Note: the PDK is modified. The flow below ran on IHP SG13G2 with a modified .lib file, in which the cells' delays, pin capacitances and power were randomly rescaled. The results are therefore not those of the original IHP SG13G2. The other PDK files (.lef, .gds, wire RC) are unchanged.

### src/rtl/nibble_serial_addsub_ctrl_if.sv
// Request/result handshake bundle for the nibble-serial adder/subtractor.
// The master drives requests and consumes results; the slave is the datapath block.
interface nibble_serial_addsub_ctrl_if #(
    parameter int NIBBLES = 4
);
    localparam int W = 4 * NIBBLES;

    logic         in_valid;
    logic         in_ready;
    logic [W-1:0] a;
    logic [W-1:0] b;
    logic         sub;
    logic         out_valid;
    logic         out_ready;
    logic [W-1:0] sum;
    logic         cout;
    logic         ovf;
    logic         busy;

    modport master (
        output in_valid, a, b, sub, out_ready,
        input  in_ready, out_valid, sum, cout, ovf, busy
    );

    modport slave (
        input  in_valid, a, b, sub, out_ready,
        output in_ready, out_valid, sum, cout, ovf, busy
    );
endinterface

### src/rtl/nibble_serial_addsub_ctrl.sv
// Multi-cycle A+B / A-B unit that processes one 4-bit slice per clock,
// LSB slice first, with a valid/ready request side and a held result side.
module nibble_serial_addsub_ctrl #(
    parameter int NIBBLES = 4
) (
    input  logic                          clk,
    input  logic                          rst,
    nibble_serial_addsub_ctrl_if.slave    bus
);
    localparam int DATA_W = 4 * NIBBLES;
    localparam int IDX_W  = (NIBBLES > 1) ? $clog2(NIBBLES) : 1;
    localparam logic [IDX_W-1:0] LAST_IDX = IDX_W'(NIBBLES - 1);

    typedef enum logic [1:0] {
        IDLE = 2'd0,
        RUN  = 2'd1,
        DONE = 2'd2
    } state_t;

    state_t state_q;
    state_t state_d;

    logic [DATA_W-1:0] a_l;
    logic [DATA_W-1:0] b_l;
    logic              sub_l;
    logic              carry_q;
    logic [IDX_W-1:0]  idx_q;
    logic [DATA_W-1:0] sum_q;
    logic              cout_q;
    logic              ovf_q;

    logic       accept;
    logic       consume;
    logic       last_slice;
    logic [3:0] a_nib;
    logic [3:0] b_nib;
    logic [5:0] slice_res;

    // Returns {carry out of bit 3, carry into bit 3, 4-bit sum}; the carry into
    // the top bit is kept separately so the final slice can derive signed overflow.
    function automatic logic [5:0] slice_add(
        input logic [3:0] x,
        input logic [3:0] y,
        input logic       cin
    );
        logic [3:0] lo;
        logic [1:0] hi;
        lo = {1'b0, x[2:0]} + {1'b0, y[2:0]} + {3'b000, cin};
        hi = {1'b0, x[3]} + {1'b0, y[3]} + {1'b0, lo[3]};
        return {hi[1], lo[3], hi[0], lo[2:0]};
    endfunction

    assign bus.in_ready  = (state_q == IDLE) && !rst;
    assign bus.out_valid = (state_q == DONE) && !rst;
    assign bus.busy      = (state_q != IDLE) && !rst;
    assign bus.sum       = sum_q;
    assign bus.cout      = cout_q;
    assign bus.ovf       = ovf_q;

    assign accept     = bus.in_valid && bus.in_ready;
    assign consume    = bus.out_valid && bus.out_ready;
    assign last_slice = (idx_q == LAST_IDX);

    // Subtraction is A + ~B + 1: the inversion happens per slice, the +1 is the
    // carry register preloaded with sub at acceptance.
    always_comb begin
        a_nib     = a_l[4*idx_q +: 4];
        b_nib     = b_l[4*idx_q +: 4] ^ {4{sub_l}};
        slice_res = slice_add(a_nib, b_nib, carry_q);
    end

    always_comb begin
        state_d = state_q;
        unique case (state_q)
            IDLE:    if (accept)     state_d = RUN;
            RUN:     if (last_slice) state_d = DONE;
            DONE:    if (consume)    state_d = IDLE;
            default:                 state_d = IDLE;
        endcase
    end

    always_ff @(posedge clk) begin
        if (rst) begin
            state_q <= IDLE;
            a_l     <= '0;
            b_l     <= '0;
            sub_l   <= 1'b0;
            carry_q <= 1'b0;
            idx_q   <= '0;
            sum_q   <= '0;
            cout_q  <= 1'b0;
            ovf_q   <= 1'b0;
        end else begin
            state_q <= state_d;
            if (accept) begin
                a_l     <= bus.a;
                b_l     <= bus.b;
                sub_l   <= bus.sub;
                carry_q <= bus.sub;
                idx_q   <= '0;
            end else if (state_q == RUN) begin
                sum_q[4*idx_q +: 4] <= slice_res[3:0];
                carry_q             <= slice_res[5];
                if (last_slice) begin
                    cout_q <= slice_res[5];
                    ovf_q  <= slice_res[5] ^ slice_res[4];
                end else begin
                    idx_q <= idx_q + 1'b1;
                end
            end
        end
    end
endmodule

### src/flat_wrapper.sv
// flat-port wrapper written by rule: the top's interface ports become plain ports
module nibble_serial_addsub_ctrl_flat 
#(
    parameter int NIBBLES = 4
)
  (clk, rst, bus_in_valid, bus_a, bus_b, bus_sub, bus_out_ready, bus_in_ready, bus_out_valid, bus_sum, bus_cout, bus_ovf, bus_busy);
  nibble_serial_addsub_ctrl_if #(.NIBBLES(NIBBLES)) bus_i ();
  input  logic clk;
  input  logic rst;
  input wire logic [$bits(bus_i.in_valid)-1:0] bus_in_valid;
  input wire logic [$bits(bus_i.a)-1:0] bus_a;
  input wire logic [$bits(bus_i.b)-1:0] bus_b;
  input wire logic [$bits(bus_i.sub)-1:0] bus_sub;
  input wire logic [$bits(bus_i.out_ready)-1:0] bus_out_ready;
  output wire logic [$bits(bus_i.in_ready)-1:0] bus_in_ready;
  output wire logic [$bits(bus_i.out_valid)-1:0] bus_out_valid;
  output wire logic [$bits(bus_i.sum)-1:0] bus_sum;
  output wire logic [$bits(bus_i.cout)-1:0] bus_cout;
  output wire logic [$bits(bus_i.ovf)-1:0] bus_ovf;
  output wire logic [$bits(bus_i.busy)-1:0] bus_busy;
  assign bus_i.in_valid = bus_in_valid;
  assign bus_i.a = bus_a;
  assign bus_i.b = bus_b;
  assign bus_i.sub = bus_sub;
  assign bus_i.out_ready = bus_out_ready;
  assign bus_in_ready = bus_i.in_ready;
  assign bus_out_valid = bus_i.out_valid;
  assign bus_sum = bus_i.sum;
  assign bus_cout = bus_i.cout;
  assign bus_ovf = bus_i.ovf;
  assign bus_busy = bus_i.busy;
  nibble_serial_addsub_ctrl #(.NIBBLES(NIBBLES)) u_core (.clk(clk), .rst(rst), .bus(bus_i));
endmodule
### config.mk
export PLATFORM = ihp-sg13g2
export DESIGN_NAME = nibble_serial_addsub_ctrl_flat
export DESIGN_NICKNAME = d
export VERILOG_FILES = /design/src/rtl/nibble_serial_addsub_ctrl_if.sv /design/src/rtl/nibble_serial_addsub_ctrl.sv /design/src/flat_wrapper.sv
export SDC_FILE = /design/constraint.sdc
export NUM_CORES = 1
export LEC_CHECK = 0
export BUFFER_PORTS_ARGS = -buffer_cell sg13g2_buf_2
export CAP_MARGIN = 15
export CORE_MARGIN = 20
export CORE_UTILIZATION = 40
export DETAILED_ROUTE_END_ITERATION = 12
export GPL_ROUTABILITY_DRIVEN = 0
export LIB_FILES = /design/modified/sg13g2_stdcell_typ_1p20V_25C.lib
export SYNTH_ARGS = -nofsm -noshare
export SYNTH_HDL_FRONTEND = slang
export SYNTH_SLANG_ARGS = --single-unit
### constraint.sdc
create_clock -name clk -period 2.9 [get_ports clk]
set_input_delay 0.725 -clock clk [delete_from_list [all_inputs] [get_ports clk]]
set_output_delay 0.725 -clock clk [all_outputs]
set_load 0.05 [all_outputs]
### ihp-sg13g2_excerpts/config.mk
# Some lines of ihp-sg13g2/config.mk
# The design's config.mk overrides what is set with ?=.
export DONT_USE_CELLS += \
sg13g2_lgcp_1 \
sg13g2_sighold \
sg13g2_slgcp_1 \
sg13g2_dfrbp_2
export IO_PLACER_V ?= Metal2
export IO_PLACER_H ?= Metal3
export MIN_ROUTING_LAYER    ?= Metal2
export MAX_ROUTING_LAYER    ?= Metal5
### ihp-sg13g2_excerpts/tech.lef
# Some lines of ihp-sg13g2/lef/sg13g2_tech.lef
LAYER Metal2
  TYPE ROUTING ;
  DIRECTION VERTICAL ;
  PITCH 0.48 ;
  WIDTH 0.20 ;
END Metal2
LAYER Metal3
  TYPE ROUTING ;
  DIRECTION HORIZONTAL ;
  PITCH 0.42 ;
  WIDTH 0.20 ;
END Metal3
LAYER Metal4
  TYPE ROUTING ;
  DIRECTION VERTICAL ;
  PITCH 0.48 ;
  WIDTH 0.20 ;
END Metal4
LAYER Metal5
  TYPE ROUTING ;
  DIRECTION HORIZONTAL ;
  PITCH 0.42 ;
  WIDTH 0.20 ;
END Metal5
# Some lines of ihp-sg13g2/lef/sg13g2_stdcell.lef
SITE CoreSite
  CLASS CORE ;
  SIZE 0.48 BY 3.78 ;
END CoreSite
### ihp-sg13g2_excerpts/setRC.tcl
# Some lines of ihp-sg13g2/setRC.tcl
# Resistance in kohm and capacitance in pF, per um of wire. Final timing uses extracted values instead.
set_layer_rc -layer Metal2 -resistance 2.53519E-03 -capacitance 1.69121E-04
set_layer_rc -layer Metal3 -resistance 1.54329E-03 -capacitance 1.82832E-04
set_layer_rc -layer Metal4 -resistance 6.31424E-04 -capacitance 1.66454E-04
set_layer_rc -layer Metal5 -resistance 6.84051E-04 -capacitance 8.57431E-05
set_wire_rc -signal -resistance 2.07259E-03 -capacitance 1.73072E-04
set_wire_rc -clock -resistance 2.48603E-03 -capacitance 1.44812E-04
### ihp-sg13g2_excerpts/modified/cells.lib
/* Modified .lib (not the original IHP SG13G2 values) */
/* An excerpt, not the whole library; the values are the modified ones that the flow read. It holds,
   for a selection of cell families, the type with the most instances after synthesis. It also
   covers part of the worst setup path after synthesis. Some of that path's arcs have their delay
   table, with only the index points near the path's slews and loads. The other tables are samples,
   cut to their first index points. Other cells, attributes and tables are omitted. */
/* /design/modified/sg13g2_stdcell_typ_1p20V_25C.lib (modified) */
library (sg13g2_stdcell_typ_1p20V_25C) {
  delay_model : table_lookup;
  capacitive_load_unit (1,pf);
  leakage_power_unit : "1pW";
  time_unit : "1ns";
  voltage_unit : "1V";
  input_threshold_pct_fall : 50;
  input_threshold_pct_rise : 50;
  nom_voltage : 1.2;
  output_threshold_pct_fall : 50;
  output_threshold_pct_rise : 50;
  slew_lower_threshold_pct_fall : 20;
  slew_lower_threshold_pct_rise : 20;
  slew_upper_threshold_pct_fall : 80;
  slew_upper_threshold_pct_rise : 80;
  power_lut_template (POWER_7x7ds1) {
    variable_1 : input_transition_time;
    variable_2 : total_output_net_capacitance;
  }
  lu_table_template (TIMING_DELAY_7x7ds1) {
    variable_1 : input_net_transition;
    variable_2 : total_output_net_capacitance;
  }
  power_lut_template (passive_POWER_7x1ds1) {
    variable_1 : input_transition_time;
  }
  cell (sg13g2_a21oi_1) {
    area : 9.072;
    cell_leakage_power : 82.4234;
    pin (Y) {
      direction : "output";
      function : "!((A1*A2)+B1)";
      max_capacitance : 0.3;
      timing () {
        related_pin : "A1";
        timing_sense : negative_unate;
        timing_type : combinational;
        cell_rise (TIMING_DELAY_7x7ds1) {
          index_1 ("0.0186, 0.0966, 0.174");
          index_2 ("0.001, 0.0234, 0.039");
          values ( \
            "0.045972, 0.175129, 0.263361", \
            "0.0711948, 0.206939, 0.295587", \
            "0.0850019, 0.233683, 0.323459" \
          );
        }
      }
    }
    pin (A1) {
      direction : "input";
      capacitance : 0.00262211;
      rise_capacitance : 0.00259775;
      fall_capacitance : 0.00264647;
    }
    pin (A2) {
      direction : "input";
      capacitance : 0.00265306;
      rise_capacitance : 0.00269336;
      fall_capacitance : 0.00261275;
    }
    pin (B1) {
      direction : "input";
      capacitance : 0.00250411;
      rise_capacitance : 0.00256546;
      fall_capacitance : 0.00244278;
    }
  }
  cell (sg13g2_and2_1) {
    area : 9.072;
    pin (X) {
      direction : "output";
      function : "(A*B)";
      max_capacitance : 0.3;
      timing () {
        related_pin : "B";
        timing_sense : positive_unate;
        timing_type : combinational;
        cell_rise (TIMING_DELAY_7x7ds1) {
          index_1 ("0.174, 0.3294, 0.6408");
          index_2 ("0.001, 0.0234");
          values ( \
            "0.164632, 0.259545", \
            "0.205374, 0.303668", \
            "0.261159, 0.369821" \
          );
        }
      }
    }
    pin (A) {
      direction : "input";
      capacitance : 0.00241543;
      rise_capacitance : 0.00241715;
      fall_capacitance : 0.0024137;
    }
    pin (B) {
      direction : "input";
      capacitance : 0.00240931;
      rise_capacitance : 0.00246002;
      fall_capacitance : 0.0023586;
    }
  }
  cell (sg13g2_and4_1) {
    area : 14.5152;
    cell_leakage_power : 148.871;
    pin (X) {
      direction : "output";
      function : "(A*B*C*D)";
      max_capacitance : 0.3;
    }
    pin (A) {
      direction : "input";
      capacitance : 0.00225128;
      rise_capacitance : 0.00223858;
      fall_capacitance : 0.00226398;
    }
    pin (B) {
      direction : "input";
      capacitance : 0.002371;
      rise_capacitance : 0.00240375;
      fall_capacitance : 0.00233824;
    }
    pin (C) {
      direction : "input";
      capacitance : 0.00236663;
      rise_capacitance : 0.00240822;
      fall_capacitance : 0.00232504;
    }
    pin (D) {
      direction : "input";
      capacitance : 0.00237419;
      rise_capacitance : 0.00242475;
      fall_capacitance : 0.00232362;
    }
  }
  cell (sg13g2_buf_1) {
    area : 7.2576;
    cell_leakage_power : 69.4997;
    pin (X) {
      direction : "output";
      function : "A";
      max_capacitance : 0.3;
      timing () {
        related_pin : "A";
        timing_sense : positive_unate;
        timing_type : combinational;
        cell_rise (TIMING_DELAY_7x7ds1) {
          index_1 ("0.0186, 0.0966, 0.174, 0.3294");
          index_2 ("0.001, 0.0234, 0.039");
          values ( \
            "0.056659, 0.131459, 0.181136", \
            "0.0945907, 0.17012, 0.219877", \
            "0.118318, 0.194688, 0.244351", \
            "0.151515, 0.231083, 0.280652" \
          );
        }
      }
    }
    pin (A) {
      direction : "input";
      capacitance : 0.00237656;
      rise_capacitance : 0.00240737;
      fall_capacitance : 0.00234575;
    }
  }
  cell (sg13g2_dfrbpq_1) {
    area : 48.9888;
    cell_leakage_power : 566.673;
    pin (Q) {
      direction : "output";
      function : "IQ";
      max_capacitance : 0.3;
      timing () {
        related_pin : "CLK";
        timing_sense : non_unate;
        timing_type : rising_edge;
        cell_rise (TIMING_DELAY_7x7ds1) {
          index_1 ("0.0186, 0.0966");
          index_2 ("0.001, 0.0234, 0.039");
          values ( \
            "0.181322, 0.257005, 0.307252", \
            "0.224904, 0.301254, 0.351635" \
          );
        }
      }
    }
    pin (CLK) {
      direction : "input";
      capacitance : 0.00238192;
      rise_capacitance : 0.00255364;
      fall_capacitance : 0.00218159;
      internal_power () {
        rise_power (passive_POWER_7x1ds1) {
          index_1 ("0.0186, 0.0966, 0.174");
          values ( \
            "0.0122619, 0.0118332, 0.0118625" \
          );
        }
      }
    }
    pin (D) {
      direction : "input";
      capacitance : 0.00122087;
      rise_capacitance : 0.0012122;
      fall_capacitance : 0.00122956;
    }
    pin (RESET_B) {
      direction : "input";
      capacitance : 0.00437453;
      rise_capacitance : 0.00438307;
      fall_capacitance : 0.00436741;
    }
    ff (IQ,IQN) {
      clear : "RESET_B'";
      clocked_on : "CLK";
      next_state : "D";
    }
  }
  cell (sg13g2_inv_1) {
    area : 5.4432;
    cell_leakage_power : 39.062;
    pin (Y) {
      direction : "output";
      function : "!(A)";
      max_capacitance : 0.3;
      timing () {
        related_pin : "A";
        timing_sense : negative_unate;
        timing_type : combinational;
        cell_rise (TIMING_DELAY_7x7ds1) {
          index_1 ("0.0186, 0.0966, 0.174");
          index_2 ("0.001, 0.0234");
          values ( \
            "0.0308471, 0.127345", \
            "0.0597501, 0.191068", \
            "0.074189, 0.241545" \
          );
        }
      }
    }
    pin (A) {
      direction : "input";
      capacitance : 0.00295347;
      rise_capacitance : 0.00300678;
      fall_capacitance : 0.00290018;
    }
  }
  cell (sg13g2_mux4_1) {
    area : 38.1024;
    cell_leakage_power : 432.427;
    pin (X) {
      direction : "output";
      function : "(A0*(!S0*!S1))+(A1*(S0*!S1))+(A2*(!S0*S1))+(A3*(S0*S1))";
      max_capacitance : 0.3;
      timing () {
        related_pin : "A0";
        timing_sense : positive_unate;
        timing_type : combinational;
        cell_rise (TIMING_DELAY_7x7ds1) {
          index_1 ("0.0186, 0.0966");
          index_2 ("0.001, 0.0234, 0.039");
          values ( \
            "0.204865, 0.323591, 0.390592", \
            "0.253965, 0.372892, 0.439918" \
          );
        }
      }
    }
    pin (A0) {
      direction : "input";
      capacitance : 0.00228157;
      rise_capacitance : 0.00231722;
      fall_capacitance : 0.00224591;
    }
    pin (A1) {
      direction : "input";
      capacitance : 0.00226299;
      rise_capacitance : 0.00229645;
      fall_capacitance : 0.00222953;
    }
    pin (A2) {
      direction : "input";
      capacitance : 0.00228046;
      rise_capacitance : 0.0023147;
      fall_capacitance : 0.00224623;
    }
    pin (A3) {
      direction : "input";
      capacitance : 0.0023311;
      rise_capacitance : 0.00236438;
      fall_capacitance : 0.00229782;
    }
    pin (S0) {
      direction : "input";
      capacitance : 0.006764;
      rise_capacitance : 0.00806114;
      fall_capacitance : 0.00546686;
    }
    pin (S1) {
      direction : "input";
      capacitance : 0.0041148;
      rise_capacitance : 0.00416011;
      fall_capacitance : 0.0040695;
    }
  }
  cell (sg13g2_nand2_1) {
    area : 7.2576;
    cell_leakage_power : 74.746;
    pin (Y) {
      direction : "output";
      function : "!(A*B)";
      max_capacitance : 0.3;
      timing () {
        related_pin : "A";
        timing_sense : negative_unate;
        timing_type : combinational;
        cell_rise (TIMING_DELAY_7x7ds1) {
          index_1 ("0.0186, 0.0966, 0.174");
          index_2 ("0.001, 0.0234");
          values ( \
            "0.0220365, 0.0842545", \
            "0.0423944, 0.125628", \
            "0.0525539, 0.158409" \
          );
        }
      }
    }
    pin (A) {
      direction : "input";
      capacitance : 0.0032611;
      rise_capacitance : 0.00330823;
      fall_capacitance : 0.00321397;
    }
    pin (B) {
      direction : "input";
      capacitance : 0.00336528;
      rise_capacitance : 0.00349851;
      fall_capacitance : 0.00323203;
    }
  }
  cell (sg13g2_nor3_1) {
    area : 9.072;
    cell_leakage_power : 69.4114;
    pin (Y) {
      direction : "output";
      function : "!(A+B+C)";
      max_capacitance : 0.3;
      timing () {
        related_pin : "C";
        timing_sense : negative_unate;
        timing_type : combinational;
        cell_rise (TIMING_DELAY_7x7ds1) {
          index_1 ("0.0186, 0.0966");
          index_2 ("0.039, 0.0648, 0.108");
          values ( \
            "0.329714, 0.519185, 0.836134", \
            "0.354875, 0.544865, 0.863033" \
          );
        }
      }
      internal_power () {
        related_pin : "C";
        rise_power (POWER_7x7ds1) {
          index_1 ("0.0186, 0.0966");
          index_2 ("0.001, 0.0234");
          values ( \
            "0.00383913, 0.00426143", \
            "0.00366466, 0.00398416" \
          );
        }
      }
    }
    pin (A) {
      direction : "input";
      capacitance : 0.002469;
      rise_capacitance : 0.00243551;
      fall_capacitance : 0.00250249;
    }
    pin (B) {
      direction : "input";
      capacitance : 0.00247825;
      rise_capacitance : 0.00247037;
      fall_capacitance : 0.00248614;
    }
    pin (C) {
      direction : "input";
      capacitance : 0.00237698;
      rise_capacitance : 0.00244047;
      fall_capacitance : 0.0023135;
    }
  }
  cell (sg13g2_o21ai_1) {
    area : 9.072;
    cell_leakage_power : 141.837;
    pin (Y) {
      direction : "output";
      function : "!((A1+A2)*B1)";
      max_capacitance : 0.3;
      timing () {
        related_pin : "A1";
        timing_sense : negative_unate;
        timing_type : combinational;
        cell_fall (TIMING_DELAY_7x7ds1) {
          index_1 ("0.0966, 0.174, 0.3294");
          index_2 ("0.001, 0.0234");
          values ( \
            "0.106158, 0.256005", \
            "0.130335, 0.299132", \
            "0.161631, 0.369096" \
          );
        }
      }
      internal_power () {
        related_pin : "B1";
        rise_power (POWER_7x7ds1) {
          index_1 ("0.0186, 0.0966");
          index_2 ("0.001, 0.0234");
          values ( \
            "0.00141543, 0.00184466", \
            "0.00128725, 0.0016474" \
          );
        }
      }
    }
    pin (A1) {
      direction : "input";
      capacitance : 0.00343898;
      rise_capacitance : 0.00353346;
      fall_capacitance : 0.0033445;
    }
    pin (A2) {
      direction : "input";
      capacitance : 0.00340741;
      rise_capacitance : 0.00359809;
      fall_capacitance : 0.00321673;
    }
    pin (B1) {
      direction : "input";
      capacitance : 0.00327382;
      rise_capacitance : 0.00336561;
      fall_capacitance : 0.00318203;
    }
  }
  cell (sg13g2_or4_1) {
    area : 14.5152;
    cell_leakage_power : 73.2243;
    pin (X) {
      direction : "output";
      function : "(A+B+C+D)";
      max_capacitance : 0.3;
      timing () {
        related_pin : "A";
        timing_sense : positive_unate;
        timing_type : combinational;
        cell_rise (TIMING_DELAY_7x7ds1) {
          index_1 ("0.0186, 0.0966");
          index_2 ("0.001, 0.0234");
          values ( \
            "0.077007, 0.156398", \
            "0.126118, 0.205335" \
          );
        }
      }
    }
    pin (A) {
      direction : "input";
      capacitance : 0.00266549;
      rise_capacitance : 0.00267905;
      fall_capacitance : 0.00265192;
    }
    pin (B) {
      direction : "input";
      capacitance : 0.00257206;
      rise_capacitance : 0.00260822;
      fall_capacitance : 0.00253592;
    }
    pin (C) {
      direction : "input";
      capacitance : 0.00253832;
      rise_capacitance : 0.00259083;
      fall_capacitance : 0.00248582;
    }
    pin (D) {
      direction : "input";
      capacitance : 0.00245376;
      rise_capacitance : 0.00256117;
      fall_capacitance : 0.00234635;
    }
  }
  cell (sg13g2_tiehi) {
    area : 7.2576;
    cell_leakage_power : 63.8727;
    pin (L_HI) {
      direction : "output";
      function : "1";
    }
  }
  cell (sg13g2_xnor2_1) {
    area : 14.5152;
    cell_leakage_power : 202.558;
    pin (Y) {
      direction : "output";
      function : "!(A^B)";
      max_capacitance : 0.3;
      timing () {
        related_pin : "A";
        timing_sense : non_unate;
        timing_type : combinational;
        cell_rise (TIMING_DELAY_7x7ds1) {
          index_1 ("0.0186, 0.0966, 0.174");
          index_2 ("0.001, 0.0234");
          values ( \
            "0.0565719, 0.193872", \
            "0.0852153, 0.227326", \
            "0.103009, 0.256222" \
          );
        }
      }
    }
    pin (A) {
      direction : "input";
      capacitance : 0.00584666;
      rise_capacitance : 0.00588118;
      fall_capacitance : 0.00581214;
    }
    pin (B) {
      direction : "input";
      capacitance : 0.00529184;
      rise_capacitance : 0.00531399;
      fall_capacitance : 0.00526969;
    }
  }
}
(results with the modified .lib)
Use of the excerpt's cells after synthesis:

Instances and area
* dfrbpq_1: number 56, total area 2743.4 um^2
* o21ai_1: number 47, total area 426.4 um^2
* nor3_1: number 39, total area 353.8 um^2
* nand2_1: number 39, total area 283.0 um^2
* buf_1: number 19, total area 137.9 um^2
* a21oi_1: number 13, total area 117.9 um^2
* inv_1: number 10, total area 54.4 um^2
* mux4_1: number 8, total area 304.8 um^2
* xnor2_1: number 8, total area 116.1 um^2
* and4_1: number 4, total area 58.1 um^2
* or4_1: number 4, total area 58.1 um^2
* and2_1: number 2, total area 18.1 um^2
* tiehi: number 1, total area 7.3 um^2
* other types (19): number 114, total area 1144.8 um^2
* all cells: number 364, total area 5824.1 um^2

Cell delays on the worst setup path before layout:

No wires, ideal clock.

* path type: input to register
* arrival at the input port: 0.7250 ns

Arc by arc
* nor3_1: timing arc C->Y, edges fall->rise, input slew 0.0000 ns, load capacitance 0.0525 pF, cell delay 0.4225 ns, arrival at the output 1.1475 ns
* and2_1: timing arc B->X, edges rise->rise, input slew 0.5658 ns, load capacitance 0.0024 pF, cell delay 0.2544 ns, arrival at the output 1.4019 ns
* buf_1: timing arc A->X, edges rise->rise, input slew 0.0524 ns, load capacitance 0.0169 pF, cell delay 0.1265 ns, arrival at the output 1.5284 ns
* buf_1: timing arc A->X, edges rise->rise, input slew 0.0894 ns, load capacitance 0.0304 pF, cell delay 0.1890 ns, arrival at the output 1.7174 ns
* buf_1: timing arc A->X, edges rise->rise, input slew 0.1508 ns, load capacitance 0.0343 pF, cell delay 0.2220 ns, arrival at the output 1.9394 ns
* o21ai_1: timing arc A1->Y, edges rise->fall, input slew 0.1688 ns, load capacitance 0.0012 pF, cell delay 0.1304 ns, arrival at the output 2.0698 ns

* arrival: 2.0698 ns
* data required time: 2.7442 ns
* slack: 0.6744 ns

(results with the modified .lib)
==> metrics.txt <==
commonest cells after routing, fill and taps aside buf_2 (57), dfrbpq_1 (56), tiehi (56), o21ai_1 (47); Clock Sinks 56; Worst Tran Pin Value 0.401 ns; Vias 2835; drt drc 0; Comb pwr share 13.1%; Antenna diodes 0; fin crit period 2.52 ns; Final Hold Fails 0; worst-path maximum fanout 8; Max VDD drop 0.00379 V; worst reg-to-reg setup slack 0.38 ns; Lkg Pwr 504 nW; Initial DRT Pass Iterations 4; vias per cell 5.75; Internal Power 1.41 mW; Post-Route Skew 0.00473 ns; average size of a mapped cell 16.0 um2; Layout Nets 532; initial antenna violation count 0; r2r startpoint u_core.idx_q[0]; Required @ worst endpoint 3.03 ns; reg2reg end u_core.bus.sum[7]; Ys Warns 1; Slew Limit Fails 0; kind of critical path register to register; antenna violation net count after detailed routing 0; Total Routed Length 11200 um; Chip Height 161 um; proportion of layout cells with a drive suffix above 1 13.8%; vias in the first global route 2920; CP Capture Point u_core.bus.sum[7]; fmax 0.396 GHz; Taps Inserted 0; PostCTS Resize Cnt 0; Mapped Cells 364; largest net degree at the start of global routing 9; commonest non-fill, non-tap cell in the layout buf_2; sw power 0.311 mW; number of setup buffers added after CTS 0; Hold WC Path Type register to register; Area Growth Syn to Fin 18.2%; Yosys cell types 32; Slew headroom 84.0%; Clock Latency Late Sink 0.27 ns; wire per inst 22.7 um; top_reg_cell synth dfrbpq_1; Iteration-0 DRC Markers 130; Critical Path AT 2.65 ns; pwr dens 250 nW/um2; global-route wire length before repair 18200 um; Root Buffer buf_4; cts bufs inserted 9; starting density of the core 41.3%; outcome finished clean; Core Util, Final 48.7%; RSZ-0062 raised after global routing false; chip width 161 um; Flop pwr share 71.7%; Seq cells post-synth 56; num ports 58; CP Launch Type register; clock slew at reported path FFs 0.06 ns; Post-DP HPWL 8880 um; pins over their fanout limit 0; Worst Setup End Kind register; switching part of the total power 18.1%; crit share post-route 87.0%; Setup TNS 0 ns; Worst Reg2Reg Path Length in Cells 9; H-tree Lvls 3; hold buffer count at cts 0; PortBufs 57; core area 14100 um2; die footprint 25800 um2; CTS tree done; max cap viols 0; Worst setup startpoint u_core.idx_q[0]; Final setup viols 0; total congestion overflow 0; clk buf depth 2; sequential area share after synthesis 47.1%; Clk pwr share 15.2%; # rows 31; GRT Util Overall 6.06%; synthesized cell area 5820 um2
==> per-stage QoR <==
stage          instance area (um2)  hold slack, ns  power (mW)  std cells  worst slack [ns]
6_report                      6880           0.322        1.72        493             0.377
5_1_grt                       6880           0.345        1.79        493             0.208
4_1_cts                       6880           0.326        1.73        493             0.406
3_5_place_dp                  6750           0.308        1.47        484             0.418
3_3_place_gp                  6750           0.304        1.47        484             0.484
2_1_floorplan                 6220           0.297        1.40        419             0.674
==> kinds of logic (layout without fill, tap and decap cells) <==
| group | Yosys count | in the layout | synth area share [%] |
|---|---|---|---|
| compound gates | 71 | 71 | 11.8 |
| xor+xnor | 10 | 10 | 2.49 |
| buf+inv | 36 | 110 | 4.98 |
| flops | 56 | 56 | 47.1 |
| mux | 8 | 8 | 5.23 |
| other cells | 1 | 56 | 0.125 |
| simple gates | 182 | 182 | 28.2 |
==> worst min-delay path by stage <==
| stage | start | to | cells after the start |
|---|---|---|---|
| after global placement | u_core.bus.sum[13] | u_core.bus.sum[13] | 2 |
| after global routing | u_core.bus.sum[5] | u_core.bus.sum[5] | 2 |
| final | u_core.bus.sum[13] | u_core.bus.sum[13] | 2 |
| after CTS | u_core.bus.sum[13] | u_core.bus.sum[13] | 2 |
| after floorplan | u_core.state_q[1] | u_core.state_q[0] | 1 |
| after detailed placement | u_core.bus.sum[13] | u_core.bus.sum[13] | 2 |
==> state kept, by name (all words and copies together), names as in the netlist <==
register,count
u_core.bus.ovf,1
u_core.idx_q,2
u_core.bus.sum,16
u_core.b_l,16
u_core.carry_q,1
u_core.state_q,2
u_core.sub_l,1
u_core.bus.cout,1
u_core.a_l,16
==> synth_stat cells (all sizes together) (6+ instances only) <==
| cell type | count | share of area (%) |
|---|---|---|
| dfrbpq | 56 | 47 |
| o21ai | 47 | 7.3 |
| nand2 | 39 | 4.9 |
| nor3 | 39 | 6.1 |
| nand2b | 35 | 5.5 |
| buf | 26 | 4.0 |
| nor2 | 26 | 3.3 |
| a21oi | 13 | 2.0 |
| inv | 10 | 0.93 |
| nand3 | 9 | 1.4 |
| mux4 | 8 | 5.2 |
| nand3b | 8 | 1.7 |
| xnor2 | 8 | 2.0 |
| a221oi | 6 | 1.5 |
==> routing by layer <==
layer	routed length [um]	vias up	GRT usage, %
Metal3	4740	35	9.26
Metal4	210	2	0
Metal1	-	1531	-
Metal2	6230	1267	15.8
Metal5	20	-	0
==> layout make-up <==
type | count | area, um2
flip-flops and latches | 56 | 2740
tie cells | 56 | 406
repair buffers | 91 | 764
inverters | 10 | 54.4
fillers | 869 | 7240
clock buffers | 9 | 131
multi-input cells | 271 | 2780
==> power groups by stage <==
stage                     logic [mW]  registers (mW)  clock network (mW)
final                          0.225            1.23               0.262
after global routing           0.249            1.23               0.302
after CTS                      0.223            1.23               0.277
after detailed placement       0.223            1.25                   0
after global placement         0.218            1.25                   0
after floorplan                0.145            1.26                   0
==> worst max-delay path: stages (launching register included) <==
cell and delay, ns:
dfrbpq_1 0.40, mux4_1 0.58, o21ai_1 0.19, a21oi_1 0.10, a22oi_1 0.23, buf_1 0.22
buf_1 0.22, or4_1 0.17, and4_1 0.20, a21oi_1 0.07
Power figures use the tool's default switching activity.
